<file path="src/rtl/reg_read_stage_pkg.sv">
// Shared widths and payload types for the register-read stage.
package reg_read_stage_pkg;

  localparam int unsigned XLEN        = 32;
  localparam int unsigned PRF_ENTRIES = 64;
  localparam int unsigned PREG_BITS   = $clog2(PRF_ENTRIES);
  localparam int unsigned OP_BITS     = 6;

  typedef logic [PREG_BITS-1:0] preg_t;
  typedef logic [XLEN-1:0]      xlen_t;
  typedef logic [OP_BITS-1:0]   op_t;

  typedef struct packed {
    op_t   op;
    preg_t rs1;
    preg_t rs2;
    preg_t rd;
    xlen_t imm;
    logic  use_imm;
  } rr_uop_t;

  typedef struct packed {
    op_t   op;
    xlen_t src1;
    xlen_t src2;
    preg_t rd;
  } ex_packet_t;

endpackage

</file>
<file path="src/rtl/reg_read_stage_if.sv">
// Scheduler / PRF / writeback / execute signals seen by the register-read stage.
interface reg_read_stage_if;
  import reg_read_stage_pkg::*;

  logic  flush;
  logic  iss_valid;
  logic  iss_ready;
  op_t   iss_op;
  preg_t iss_rs1_preg;
  preg_t iss_rs2_preg;
  preg_t iss_rd_preg;
  xlen_t iss_imm;
  logic  iss_use_imm;
  preg_t prf_rs1_addr;
  preg_t prf_rs2_addr;
  xlen_t prf_rs1_data;
  xlen_t prf_rs2_data;
  logic  wb_valid;
  preg_t wb_preg;
  xlen_t wb_data;
  logic  ex_valid;
  logic  ex_ready;
  op_t   ex_op;
  xlen_t ex_src1;
  xlen_t ex_src2;
  preg_t ex_rd_preg;

  // Environment side: scheduler, PRF, writeback bus and execute.
  modport master (
    output flush, iss_valid, iss_op, iss_rs1_preg, iss_rs2_preg, iss_rd_preg,
           iss_imm, iss_use_imm, prf_rs1_data, prf_rs2_data,
           wb_valid, wb_preg, wb_data, ex_ready,
    input  iss_ready, prf_rs1_addr, prf_rs2_addr,
           ex_valid, ex_op, ex_src1, ex_src2, ex_rd_preg
  );

  modport slave (
    input  flush, iss_valid, iss_op, iss_rs1_preg, iss_rs2_preg, iss_rd_preg,
           iss_imm, iss_use_imm, prf_rs1_data, prf_rs2_data,
           wb_valid, wb_preg, wb_data, ex_ready,
    output iss_ready, prf_rs1_addr, prf_rs2_addr,
           ex_valid, ex_op, ex_src1, ex_src2, ex_rd_preg
  );
endinterface

</file>
<file path="src/rtl/reg_read_stage_rr_operand_sel.sv">
// Per-source operand select: preg-0 zeroing, optional writeback forward, imm mux.
// Forwarding is compiled in only when RR_BYPASS_EN is defined.
module reg_read_stage_rr_operand_sel
  import reg_read_stage_pkg::*;
(
  input  preg_t preg_i,
  input  xlen_t prf_data_i,
  input  logic  wb_valid_i,
  input  preg_t wb_preg_i,
  input  xlen_t wb_data_i,
  input  logic  use_imm_i,
  input  xlen_t imm_i,
  output xlen_t src_c_o
);

`ifdef RR_BYPASS_EN
  logic wb_hit;
  assign wb_hit = wb_valid_i && (wb_preg_i == preg_i);
`else
  logic unused_wb;
  assign unused_wb = ^{wb_valid_i, wb_preg_i, wb_data_i};
`endif

  always_comb begin
    src_c_o = '0;
    if (use_imm_i) begin
      src_c_o = imm_i;
    end else if (preg_i != '0) begin
`ifdef RR_BYPASS_EN
      src_c_o = wb_hit ? wb_data_i : prf_data_i;
`else
      src_c_o = prf_data_i;
`endif
    end
  end

endmodule

</file>
<file path="src/rtl/reg_read_stage.sv">
// Two-stage elastic register-read stage: RR0 latches the uop and reads the PRF,
// RR1 holds the finished operand packet for execute. Optional macro: RR_BYPASS_EN.
module reg_read_stage
  import reg_read_stage_pkg::*;
(
  input logic             clk,
  input logic             rst,
  reg_read_stage_if.slave rr_if
);

  logic       rr0_valid_q, rr0_valid_d;
  rr_uop_t    rr0_uop_q,   rr0_uop_d;
  logic       rr1_valid_q, rr1_valid_d;
  ex_packet_t rr1_pkt_q,   rr1_pkt_d;
  logic       adv0, adv1;
  xlen_t      src1, src2;
  rr_uop_t    iss_uop;

  assign adv1 = !rr1_valid_q || rr_if.ex_ready;
  assign adv0 = !rr0_valid_q || adv1;

  assign iss_uop = '{op: rr_if.iss_op, rs1: rr_if.iss_rs1_preg, rs2: rr_if.iss_rs2_preg,
                     rd: rr_if.iss_rd_preg, imm: rr_if.iss_imm, use_imm: rr_if.iss_use_imm};

  reg_read_stage_rr_operand_sel u_sel_src1 (
    .preg_i     (rr0_uop_q.rs1),
    .prf_data_i (rr_if.prf_rs1_data),
    .wb_valid_i (rr_if.wb_valid),
    .wb_preg_i  (rr_if.wb_preg),
    .wb_data_i  (rr_if.wb_data),
    .use_imm_i  (1'b0),
    .imm_i      (rr0_uop_q.imm),
    .src_c_o    (src1)
  );

  reg_read_stage_rr_operand_sel u_sel_src2 (
    .preg_i     (rr0_uop_q.rs2),
    .prf_data_i (rr_if.prf_rs2_data),
    .wb_valid_i (rr_if.wb_valid),
    .wb_preg_i  (rr_if.wb_preg),
    .wb_data_i  (rr_if.wb_data),
    .use_imm_i  (rr0_uop_q.use_imm),
    .imm_i      (rr0_uop_q.imm),
    .src_c_o    (src2)
  );

  // RR0 fields are zeroed whenever it empties so the PRF addresses read 0 then.
  always_comb begin
    rr0_valid_d = rr0_valid_q;
    rr0_uop_d   = rr0_uop_q;
    rr1_valid_d = rr1_valid_q;
    rr1_pkt_d   = rr1_pkt_q;
    if (rr_if.flush) begin
      rr0_valid_d = 1'b0;
      rr0_uop_d   = '0;
      rr1_valid_d = 1'b0;
    end else begin
      if (adv0) begin
        rr0_valid_d = rr_if.iss_valid;
        rr0_uop_d   = rr_if.iss_valid ? iss_uop : '0;
      end
      if (adv1) begin
        rr1_valid_d = rr0_valid_q;
        if (rr0_valid_q) begin
          rr1_pkt_d.op   = rr0_uop_q.op;
          rr1_pkt_d.src1 = src1;
          rr1_pkt_d.src2 = src2;
          rr1_pkt_d.rd   = rr0_uop_q.rd;
        end
      end
    end
  end

  always_ff @(posedge clk) begin
    if (rst) begin
      rr0_valid_q <= 1'b0;
      rr0_uop_q   <= '0;
      rr1_valid_q <= 1'b0;
      rr1_pkt_q   <= '0;
    end else begin
      rr0_valid_q <= rr0_valid_d;
      rr0_uop_q   <= rr0_uop_d;
      rr1_valid_q <= rr1_valid_d;
      rr1_pkt_q   <= rr1_pkt_d;
    end
  end

  assign rr_if.iss_ready    = adv0 && !rr_if.flush;
  assign rr_if.prf_rs1_addr = rr0_uop_q.rs1;
  assign rr_if.prf_rs2_addr = rr0_uop_q.rs2;
  assign rr_if.ex_valid     = rr1_valid_q;
  assign rr_if.ex_op        = rr1_pkt_q.op;
  assign rr_if.ex_src1      = rr1_pkt_q.src1;
  assign rr_if.ex_src2      = rr1_pkt_q.src2;
  assign rr_if.ex_rd_preg   = rr1_pkt_q.rd;

endmodule

</file>
<file path="src/flat_wrapper.sv">
// flat-port wrapper written by rule: the top's interface ports become plain ports
module reg_read_stage_flat import reg_read_stage_pkg::*;
  (clk, rst, rr_if_flush, rr_if_iss_valid, rr_if_iss_op, rr_if_iss_rs1_preg, rr_if_iss_rs2_preg, rr_if_iss_rd_preg, rr_if_iss_imm, rr_if_iss_use_imm, rr_if_prf_rs1_data, rr_if_prf_rs2_data, rr_if_wb_valid, rr_if_wb_preg, rr_if_wb_data, rr_if_ex_ready, rr_if_iss_ready, rr_if_prf_rs1_addr, rr_if_prf_rs2_addr, rr_if_ex_valid, rr_if_ex_op, rr_if_ex_src1, rr_if_ex_src2, rr_if_ex_rd_preg);
  reg_read_stage_if rr_if_i ();
  input logic clk;
  input logic rst;
  input wire logic [$bits(rr_if_i.flush)-1:0] rr_if_flush;
  input wire logic [$bits(rr_if_i.iss_valid)-1:0] rr_if_iss_valid;
  input wire logic [$bits(rr_if_i.iss_op)-1:0] rr_if_iss_op;
  input wire logic [$bits(rr_if_i.iss_rs1_preg)-1:0] rr_if_iss_rs1_preg;
  input wire logic [$bits(rr_if_i.iss_rs2_preg)-1:0] rr_if_iss_rs2_preg;
  input wire logic [$bits(rr_if_i.iss_rd_preg)-1:0] rr_if_iss_rd_preg;
  input wire logic [$bits(rr_if_i.iss_imm)-1:0] rr_if_iss_imm;
  input wire logic [$bits(rr_if_i.iss_use_imm)-1:0] rr_if_iss_use_imm;
  input wire logic [$bits(rr_if_i.prf_rs1_data)-1:0] rr_if_prf_rs1_data;
  input wire logic [$bits(rr_if_i.prf_rs2_data)-1:0] rr_if_prf_rs2_data;
  input wire logic [$bits(rr_if_i.wb_valid)-1:0] rr_if_wb_valid;
  input wire logic [$bits(rr_if_i.wb_preg)-1:0] rr_if_wb_preg;
  input wire logic [$bits(rr_if_i.wb_data)-1:0] rr_if_wb_data;
  input wire logic [$bits(rr_if_i.ex_ready)-1:0] rr_if_ex_ready;
  output wire logic [$bits(rr_if_i.iss_ready)-1:0] rr_if_iss_ready;
  output wire logic [$bits(rr_if_i.prf_rs1_addr)-1:0] rr_if_prf_rs1_addr;
  output wire logic [$bits(rr_if_i.prf_rs2_addr)-1:0] rr_if_prf_rs2_addr;
  output wire logic [$bits(rr_if_i.ex_valid)-1:0] rr_if_ex_valid;
  output wire logic [$bits(rr_if_i.ex_op)-1:0] rr_if_ex_op;
  output wire logic [$bits(rr_if_i.ex_src1)-1:0] rr_if_ex_src1;
  output wire logic [$bits(rr_if_i.ex_src2)-1:0] rr_if_ex_src2;
  output wire logic [$bits(rr_if_i.ex_rd_preg)-1:0] rr_if_ex_rd_preg;
  assign rr_if_i.flush = rr_if_flush;
  assign rr_if_i.iss_valid = rr_if_iss_valid;
  assign rr_if_i.iss_op = rr_if_iss_op;
  assign rr_if_i.iss_rs1_preg = rr_if_iss_rs1_preg;
  assign rr_if_i.iss_rs2_preg = rr_if_iss_rs2_preg;
  assign rr_if_i.iss_rd_preg = rr_if_iss_rd_preg;
  assign rr_if_i.iss_imm = rr_if_iss_imm;
  assign rr_if_i.iss_use_imm = rr_if_iss_use_imm;
  assign rr_if_i.prf_rs1_data = rr_if_prf_rs1_data;
  assign rr_if_i.prf_rs2_data = rr_if_prf_rs2_data;
  assign rr_if_i.wb_valid = rr_if_wb_valid;
  assign rr_if_i.wb_preg = rr_if_wb_preg;
  assign rr_if_i.wb_data = rr_if_wb_data;
  assign rr_if_i.ex_ready = rr_if_ex_ready;
  assign rr_if_iss_ready = rr_if_i.iss_ready;
  assign rr_if_prf_rs1_addr = rr_if_i.prf_rs1_addr;
  assign rr_if_prf_rs2_addr = rr_if_i.prf_rs2_addr;
  assign rr_if_ex_valid = rr_if_i.ex_valid;
  assign rr_if_ex_op = rr_if_i.ex_op;
  assign rr_if_ex_src1 = rr_if_i.ex_src1;
  assign rr_if_ex_src2 = rr_if_i.ex_src2;
  assign rr_if_ex_rd_preg = rr_if_i.ex_rd_preg;
  reg_read_stage u_core (.clk(clk), .rst(rst), .rr_if(rr_if_i));
endmodule
</file>
<file path="config.mk">
export PLATFORM = asap7
export DESIGN_NAME = reg_read_stage_flat
export DESIGN_NICKNAME = d
export VERILOG_FILES = /design/src/rtl/reg_read_stage_pkg.sv /design/src/rtl/reg_read_stage_if.sv /design/src/rtl/reg_read_stage_rr_operand_sel.sv /design/src/rtl/reg_read_stage.sv /design/src/flat_wrapper.sv
export SDC_FILE = /design/constraint.sdc
export NUM_CORES = 1
export LEC_CHECK = 0
export BUFFER_PORTS_ARGS = -buffer_cell BUFx4_ASAP7_75t_R
export CAP_MARGIN = 40
export CELL_PAD_IN_SITES_DETAIL_PLACEMENT = 0
export CELL_PAD_IN_SITES_GLOBAL_PLACEMENT = 1
export CORE_ASPECT_RATIO = 0.8
export CORE_MARGIN = 0.5
export CORE_UTILIZATION = 42
export CORNER = BC
export CTS_BUF_LIST = BUFx4_ASAP7_75t_R BUFx8_ASAP7_75t_R BUFx16f_ASAP7_75t_R
export DETAILED_ROUTE_END_ITERATION = 12
export GPL_ROUTABILITY_DRIVEN = 0
export PLACE_DENSITY = 0.87
export SKIP_CTS_REPAIR_TIMING = 1
export SYNTH_ARGS = -nofsm -noshare
export SYNTH_HDL_FRONTEND = slang
export SYNTH_SLANG_ARGS = --single-unit
export TNS_END_PERCENT = 20
</file>
<file path="constraint.sdc">
# times in ps, capacitances in fF
create_clock -name clk -period 330 [get_ports clk]
set_input_delay 16.5 -clock clk [delete_from_list [all_inputs] [get_ports clk]]
set_output_delay 16.5 -clock clk [all_outputs]
set_load 5 [all_outputs]
</file>
==> results of run 1 <==
## per-layer routing
layer  vias to the layer above  part of all wire [%]  GRT usage [%]
M1                        3165                     -              -
M2                        4026                    38           23.9
M3                         522                    45           16.9
M4                         133                    12           4.52
M5                           2                   4.4           3.41
M6                           0                     0              0
M7                           -                     0              0
## logic make-up after synthesis
family                 share of synthesized area [%]
and+or+nand+nor                                 22.4
AOI/OAI and AO/OA                               23.0
buffers and inverters                           11.6
DFF                                             43.0
## path summary, 6_finish.rpt
| path | startpoint | end | cells past startpoint |
|---|---|---|---|
| max | u_core.rr0_valid_q | rr_if_iss_ready | 4 |
| min | rr_if_flush | u_core.rr_if.ex_valid | 3 |
| max reg2reg | u_core.rr0_valid_q | u_core.rr0_uop_q[54] | 5 |
| min reg2reg | u_core.rr0_uop_q[11] | u_core.rr_if.ex_src2[10] | 2 |
## worst max-delay path: stages, from the launching register on
cell,delay (ps)
DFFHQNx1,43
OR3x4,65
INVx1,30
NOR2x1,10
BUFx4,23
## layout make-up
cell class / count / area, sq um
repair buffers: 431 / 38.3
fillers: 1138 / 78.8
flip-flops and latches: 135 / 39.4
well taps: 96 / 2.80
inverters: 91 / 3.99
multi-input cells: 432 / 41.6
clock buffers: 26 / 7.46
clock inverters: 5 / 0.437
## report_power, final
part	switching, W	total, W	internal (W)
logic	0.0000977	0.000245	0.000147
registers	0.00000991	0.000650	0.000640
clock network	0.000303	0.000968	0.000665
total	0.000411	0.00186	0.00145
## flip-flops by register name, summed over array words and instances (netlist names)
| name | flops |
|---|---|
| u_core.rr0_valid_q | 1 |
| u_core.rr_if.prf_rs1_addr | 6 |
| u_core.rr_if.prf_rs2_addr | 6 |
| u_core.rr_if.ex_valid | 1 |
| u_core.rr_if.ex_op | 6 |
| u_core.rr_if.ex_src2 | 32 |
| u_core.rr_if.ex_src1 | 32 |
| u_core.rr_if.ex_rd_preg | 6 |
| u_core.rr0_uop_q | 45 |
## placed cells by master (no fill, tap or decap), drive strengths merged, types with 32 or more instances in the layout
cell type / synthesis / routed
BUF: 78 / 457
INV: 91 / 96
DFFHQN: 135 / 135
NOR2: 60 / 60
OA211: 44 / 44
OAI21: 32 / 32
AND3: 121 / 121
AO21: 32 / 32
OA21: 90 / 90
AND2: 33 / 33
## through the flow
stage               hold slack, ps  utilization [%]  setup slack [ps]  area (sq um)  instances
global placement              31.7             52.2               112           111        981
floorplan                     11.8                -               161          91.5        736
global route                 -35.0             63.0              37.8           134       1216
CTS                          -50.2             56.0              46.3           119       1013
detailed placement            31.5             52.3               111           111        982
finish                       -35.1             63.0              31.4           134       1216
==> results.sh, run 1 <==
export IMPL_post_synth_top_count_cell="DFFHQNx1"
export IMPL_ys_seq_elements=135
export IMPL_yosysUniqueCellTypes=21
export IMPL_ant_nets=0
export IMPL_power_density_mw_per_mm2=13900
export IMPL_grt_start_max_net_pins=68
export IMPL_cts_num_sinks=135
export IMPL_ys_warn_count=1
export IMPL_violations="negative hold slack"
export IMPL_rows=48
export IMPL_p_leak_nw=95.3
export IMPL_num_vias=7848
export IMPL_async_reset_ff_share_pct=0
export IMPL_hold_violations=57
export IMPL_start_util_pct=43.0
export IMPL_worstPathMaxFanout=61
export IMPL_dr_pass1_iters=4
export IMPL_grt_overflow=0
export IMPL_first_iter_violations=128
export IMPL_relSlewSlack_pct=54.5
export IMPL_cts_buffers=17
export IMPL_hold_slack_ps=-35.1
export IMPL_syn_area_per_cell_sq_um=0.124
export IMPL_synthCells=736
export IMPL_hp_class="input port to flop"
export IMPL_nets=1273
export IMPL_wl_m4_um=268
export IMPL_netlist_area_sq_um=91.5
export IMPL_avgRoutedWirePerCell_um=1.77
export IMPL_wl_m3_um=958
export IMPL_synth_top_cells_by_count="DFFHQNx1 (135), AND3x1 (121), INVx1 (90), OA21x2 (90), NOR2x1 (60)"
export IMPL_maxCapViolCount=0
export IMPL_diodes=0
export IMPL_die_x_um=17.5
export IMPL_first_global_vias=6499
export IMPL_ys_flop_type="DFFHQNx1"
export IMPL_wl_m2_um=824
export IMPL_grt_pass1_wl_um=3100
export IMPL_total_power_w=0.00186
export IMPL_drive_gt1_share_pct=56.5
export IMPL_drc=0
export IMPL_worstSetupEndpointType="output pin"
export IMPL_cts_tree="built"
export IMPL_syn_nets=901
export IMPL_ys_seq_area_share_pct=43.0
export IMPL_status="complete, but fails checks"
export IMPL_io_buffers=215
export IMPL_synth_top_cell_by_area="DFFHQNx1"
export IMPL_rsz0062_at_grt="no"
export IMPL_startpoint_type="flop"
export IMPL_grt_use_total_pct=9.86
export IMPL_period_minus_slack_ps=299
export IMPL_post_route_period_util_pct=90.5
export IMPL_timing_fmax_ghz=3.35
export IMPL_clk_latency_ps=78
export IMPL_synth_area_leaders="DFFHQNx1 (43%), AND3x1 (12%), OA21x2 (10%)"
export IMPL_rrSetupSlack_ps=79
export IMPL_setup_tns_ps=0
export IMPL_drt_wl_total_um=2150
export IMPL_finClkSkew_ps=6.11
export IMPL_required_ps=314
export IMPL_core_sq_um=213
export IMPL_fp_dieArea_sq_um=249
export IMPL_fp_dieH_um=14.2
export IMPL_ir_drop_v=0.00730
export IMPL_cts_root_buffer="BUFx4"
export IMPL_viasPerCell=6.45
export IMPL_boundaryPins=255
export IMPL_hpwl_um=1320
export IMPL_setup_viol=0
export IMPL_path_class="flop to output pin"
export IMPL_yosys_area_top_type_share_pct=43.0
export IMPL_clockBufferDepth=2
export IMPL_tightest_slew_ps=146
export IMPL_maxSlewViolCount=0
export IMPL_syn2layout_area_growth_pct=46.3
export IMPL_cp_arrival_ps=282
export IMPL_clk_pin_slew_ps=10
export IMPL_h_tree_depth=4
Power figures use the tool's default switching activity.
==> run 2, diff against run 1 <==
- BUFFER_PORTS_ARGS: -buffer_cell BUFx4_ASAP7_75t_R -> unset
- CORE_UTILIZATION: 42 -> 51
- DONT_BUFFER_PORTS: unset -> 1
- PLACE_DENSITY: 0.87 -> 0.85
==> run 2 against run 1 <==
Net effect: the run still ends with negative hold slack unresolved; sequential share of layout area rose by 6.9 points; utilization decreased by 1.7 points; flip-flop and latch count did not move; cell count is 22% lower; critical path depth decreased by 1; combinational power shrank 40%; sequential power hardly changed; power decreased by 6.7%; non-clock buffer count shrank 257; clock-buffer cell count down 3; routed wire length shrank 12%; largest cell class unchanged.
==> results.sh, run 2 (synthesized netlist as in run 1, its figures left out) <==
export IMPL_path_class="flop to output pin"
export IMPL_p_leak_nw=75.3
export IMPL_clk_latency_ps=79
export IMPL_final_common_cell="BUFx2"
export IMPL_cts_root_buffer="BUFx4"
export IMPL_maxSlewViolCount=0
export IMPL_hold_slack_ps=-53.7
export IMPL_switching_share_pct=23.1
export IMPL_fp_dieArea_sq_um=207
export IMPL_first_iter_violations=166
export IMPL_fp_dieH_um=13.0
export IMPL_grt_start_max_net_pins=72
export IMPL_grt_pass1_wl_um=2710
export IMPL_timing_fmax_ghz=3.80
export IMPL_period_minus_slack_ps=263
export IMPL_required_ps=314
export IMPL_grt_overflow=0
export IMPL_finClkSkew_ps=5.55
export IMPL_regArea_sq_um=39.4
export IMPL_startpoint_type="flop"
export IMPL_boundaryPins=255
export IMPL_p_int_w=0.00134
export IMPL_hpwl_um=1210
export IMPL_tightest_slew_ps=178
export IMPL_maxCapViolCount=0
export IMPL_io_buffers=0
export IMPL_clk_pin_slew_ps=10
export IMPL_status="complete, but fails checks"
export IMPL_cts_num_sinks=135
export IMPL_drive_gt1_share_pct=43.6
export IMPL_dr_pass1_iters=3
export IMPL_drt_wl_total_um=1890
export IMPL_grt_use_total_pct=10.1
export IMPL_clockBufferDepth=2
export IMPL_cts_tree="built"
export IMPL_core_sq_um=177
export IMPL_hold_violations=125
export IMPL_power_density_mw_per_mm2=16000
export IMPL_regMostFlops="u_core.rr0_uop_q"
export IMPL_dp_slack_ps=111
export IMPL_drc=0
export IMPL_viasPerCell=7.14
export IMPL_rsz0062_at_grt="no"
export IMPL_worstSetupEndpointType="output pin"
export IMPL_avgRoutedWirePerCell_um=1.99
export IMPL_ant_nets=0
export IMPL_relSlewSlack_pct=44.3
export IMPL_power_frac_comb_pct=8.5
export IMPL_wl_m4_um=248
export IMPL_multi_input_area_sq_um=41.6
export IMPL_largest_register_ffs=45
export IMPL_ir_drop_v=0.00784
export IMPL_rows=44
export IMPL_most_common_layout_cells="BUFx2 (161), DFFHQNx1 (134), AND3x1 (121)"
export IMPL_wl_m2_um=669
export IMPL_cp_arrival_ps=247
export IMPL_num_vias=6799
export IMPL_power_frac_seq_pct=37.4
export IMPL_h_tree_depth=4
export IMPL_post_route_period_util_pct=79.8
export IMPL_diodes=0
export IMPL_start_util_pct=51.7
export IMPL_die_x_um=16.0
export IMPL_hp_class="input port to flop"
export IMPL_setup_tns_ps=0
export IMPL_nets=1016
export IMPL_wl_m3_um=864
export IMPL_first_global_vias=5567
export IMPL_power_switching_w=0.000402
export IMPL_cts_buffers=17
export IMPL_worst_slack_ps=66.8
export IMPL_p_clk_share_pct=54.1
export IMPL_worstPathMaxFanout=58
export IMPL_syn2layout_area_growth_pct=18.5
export IMPL_setup_viol=0
export IMPL_nFillCells=853
export IMPL_violations="negative hold slack"
run 2: final cells by class:
| type | instances | area share, % |
|---|---|---|
| Tap cell | 88 | 2.37 |
| Multi-Input combinational cell | 432 | 38.3 |
| Timing Repair Buffer | 174 | 12.0 |
| Clock inverter | 9 | 0.954 |
| Clock buffer | 23 | 6.33 |
| Inverter | 91 | 3.68 |
| Sequential cell | 135 | 36.3 |
run 2: final timing paths:
path,start,end,slack (ps),cells past startpoint
worst max-delay path,u_core.rr0_valid_q,rr_if_iss_ready,67,3
worst min register to register,u_core.rr0_uop_q[11],u_core.rr_if.ex_src2[10],53,2
worst max register to register,u_core.rr_if.prf_rs1_addr[4],u_core.rr_if.ex_src1[30],76,6
worst min-delay path,rst,u_core.rr_if.ex_valid,-54,2
run 2: power by group through the flow:
stage	Combinational [W]	Clock [W]	Sequential, W
4_1_cts	0.000118	0.000947	0.000650
6_report	0.000148	0.000940	0.000650
3_3_place_gp	0.000116	0	0.000668
3_5_place_dp	0.000117	0	0.000668
2_1_floorplan	0.000125	0	0.000666
5_1_grt	0.000154	0.000968	0.000651
run 2: worst max-delay path, stage by stage, from the launching register on:
cell and delay, ps:
DFFHQNx1 44, OR3x4 64, INVx1 25, NOR2x1 25
run 2: layer usage:
layer,GRT usage (%),up-vias
M7,0,-
M6,0,0
M5,3.75,2
M4,4.76,147
M3,18.1,516
M2,23.3,3482
M1,-,2652
run 2: through the flow:
| stage | util, % | power (W) | hold slack (ps) | std cells | instance area (sq um) |
|---|---|---|---|---|---|
| after floorplan | - | 0.000791 | 11.8 | 736 | 91.5 |
| after global placement | 50.2 | 0.000785 | 12.4 | 759 | 88.8 |
| after detailed placement | 50.2 | 0.000786 | 12.6 | 759 | 88.8 |
| after CTS | 54.6 | 0.00171 | -67.8 | 791 | 96.7 |
| after global routing | 61.3 | 0.00177 | -55.9 | 952 | 108 |
| final | 61.3 | 0.00174 | -53.7 | 952 | 108 |
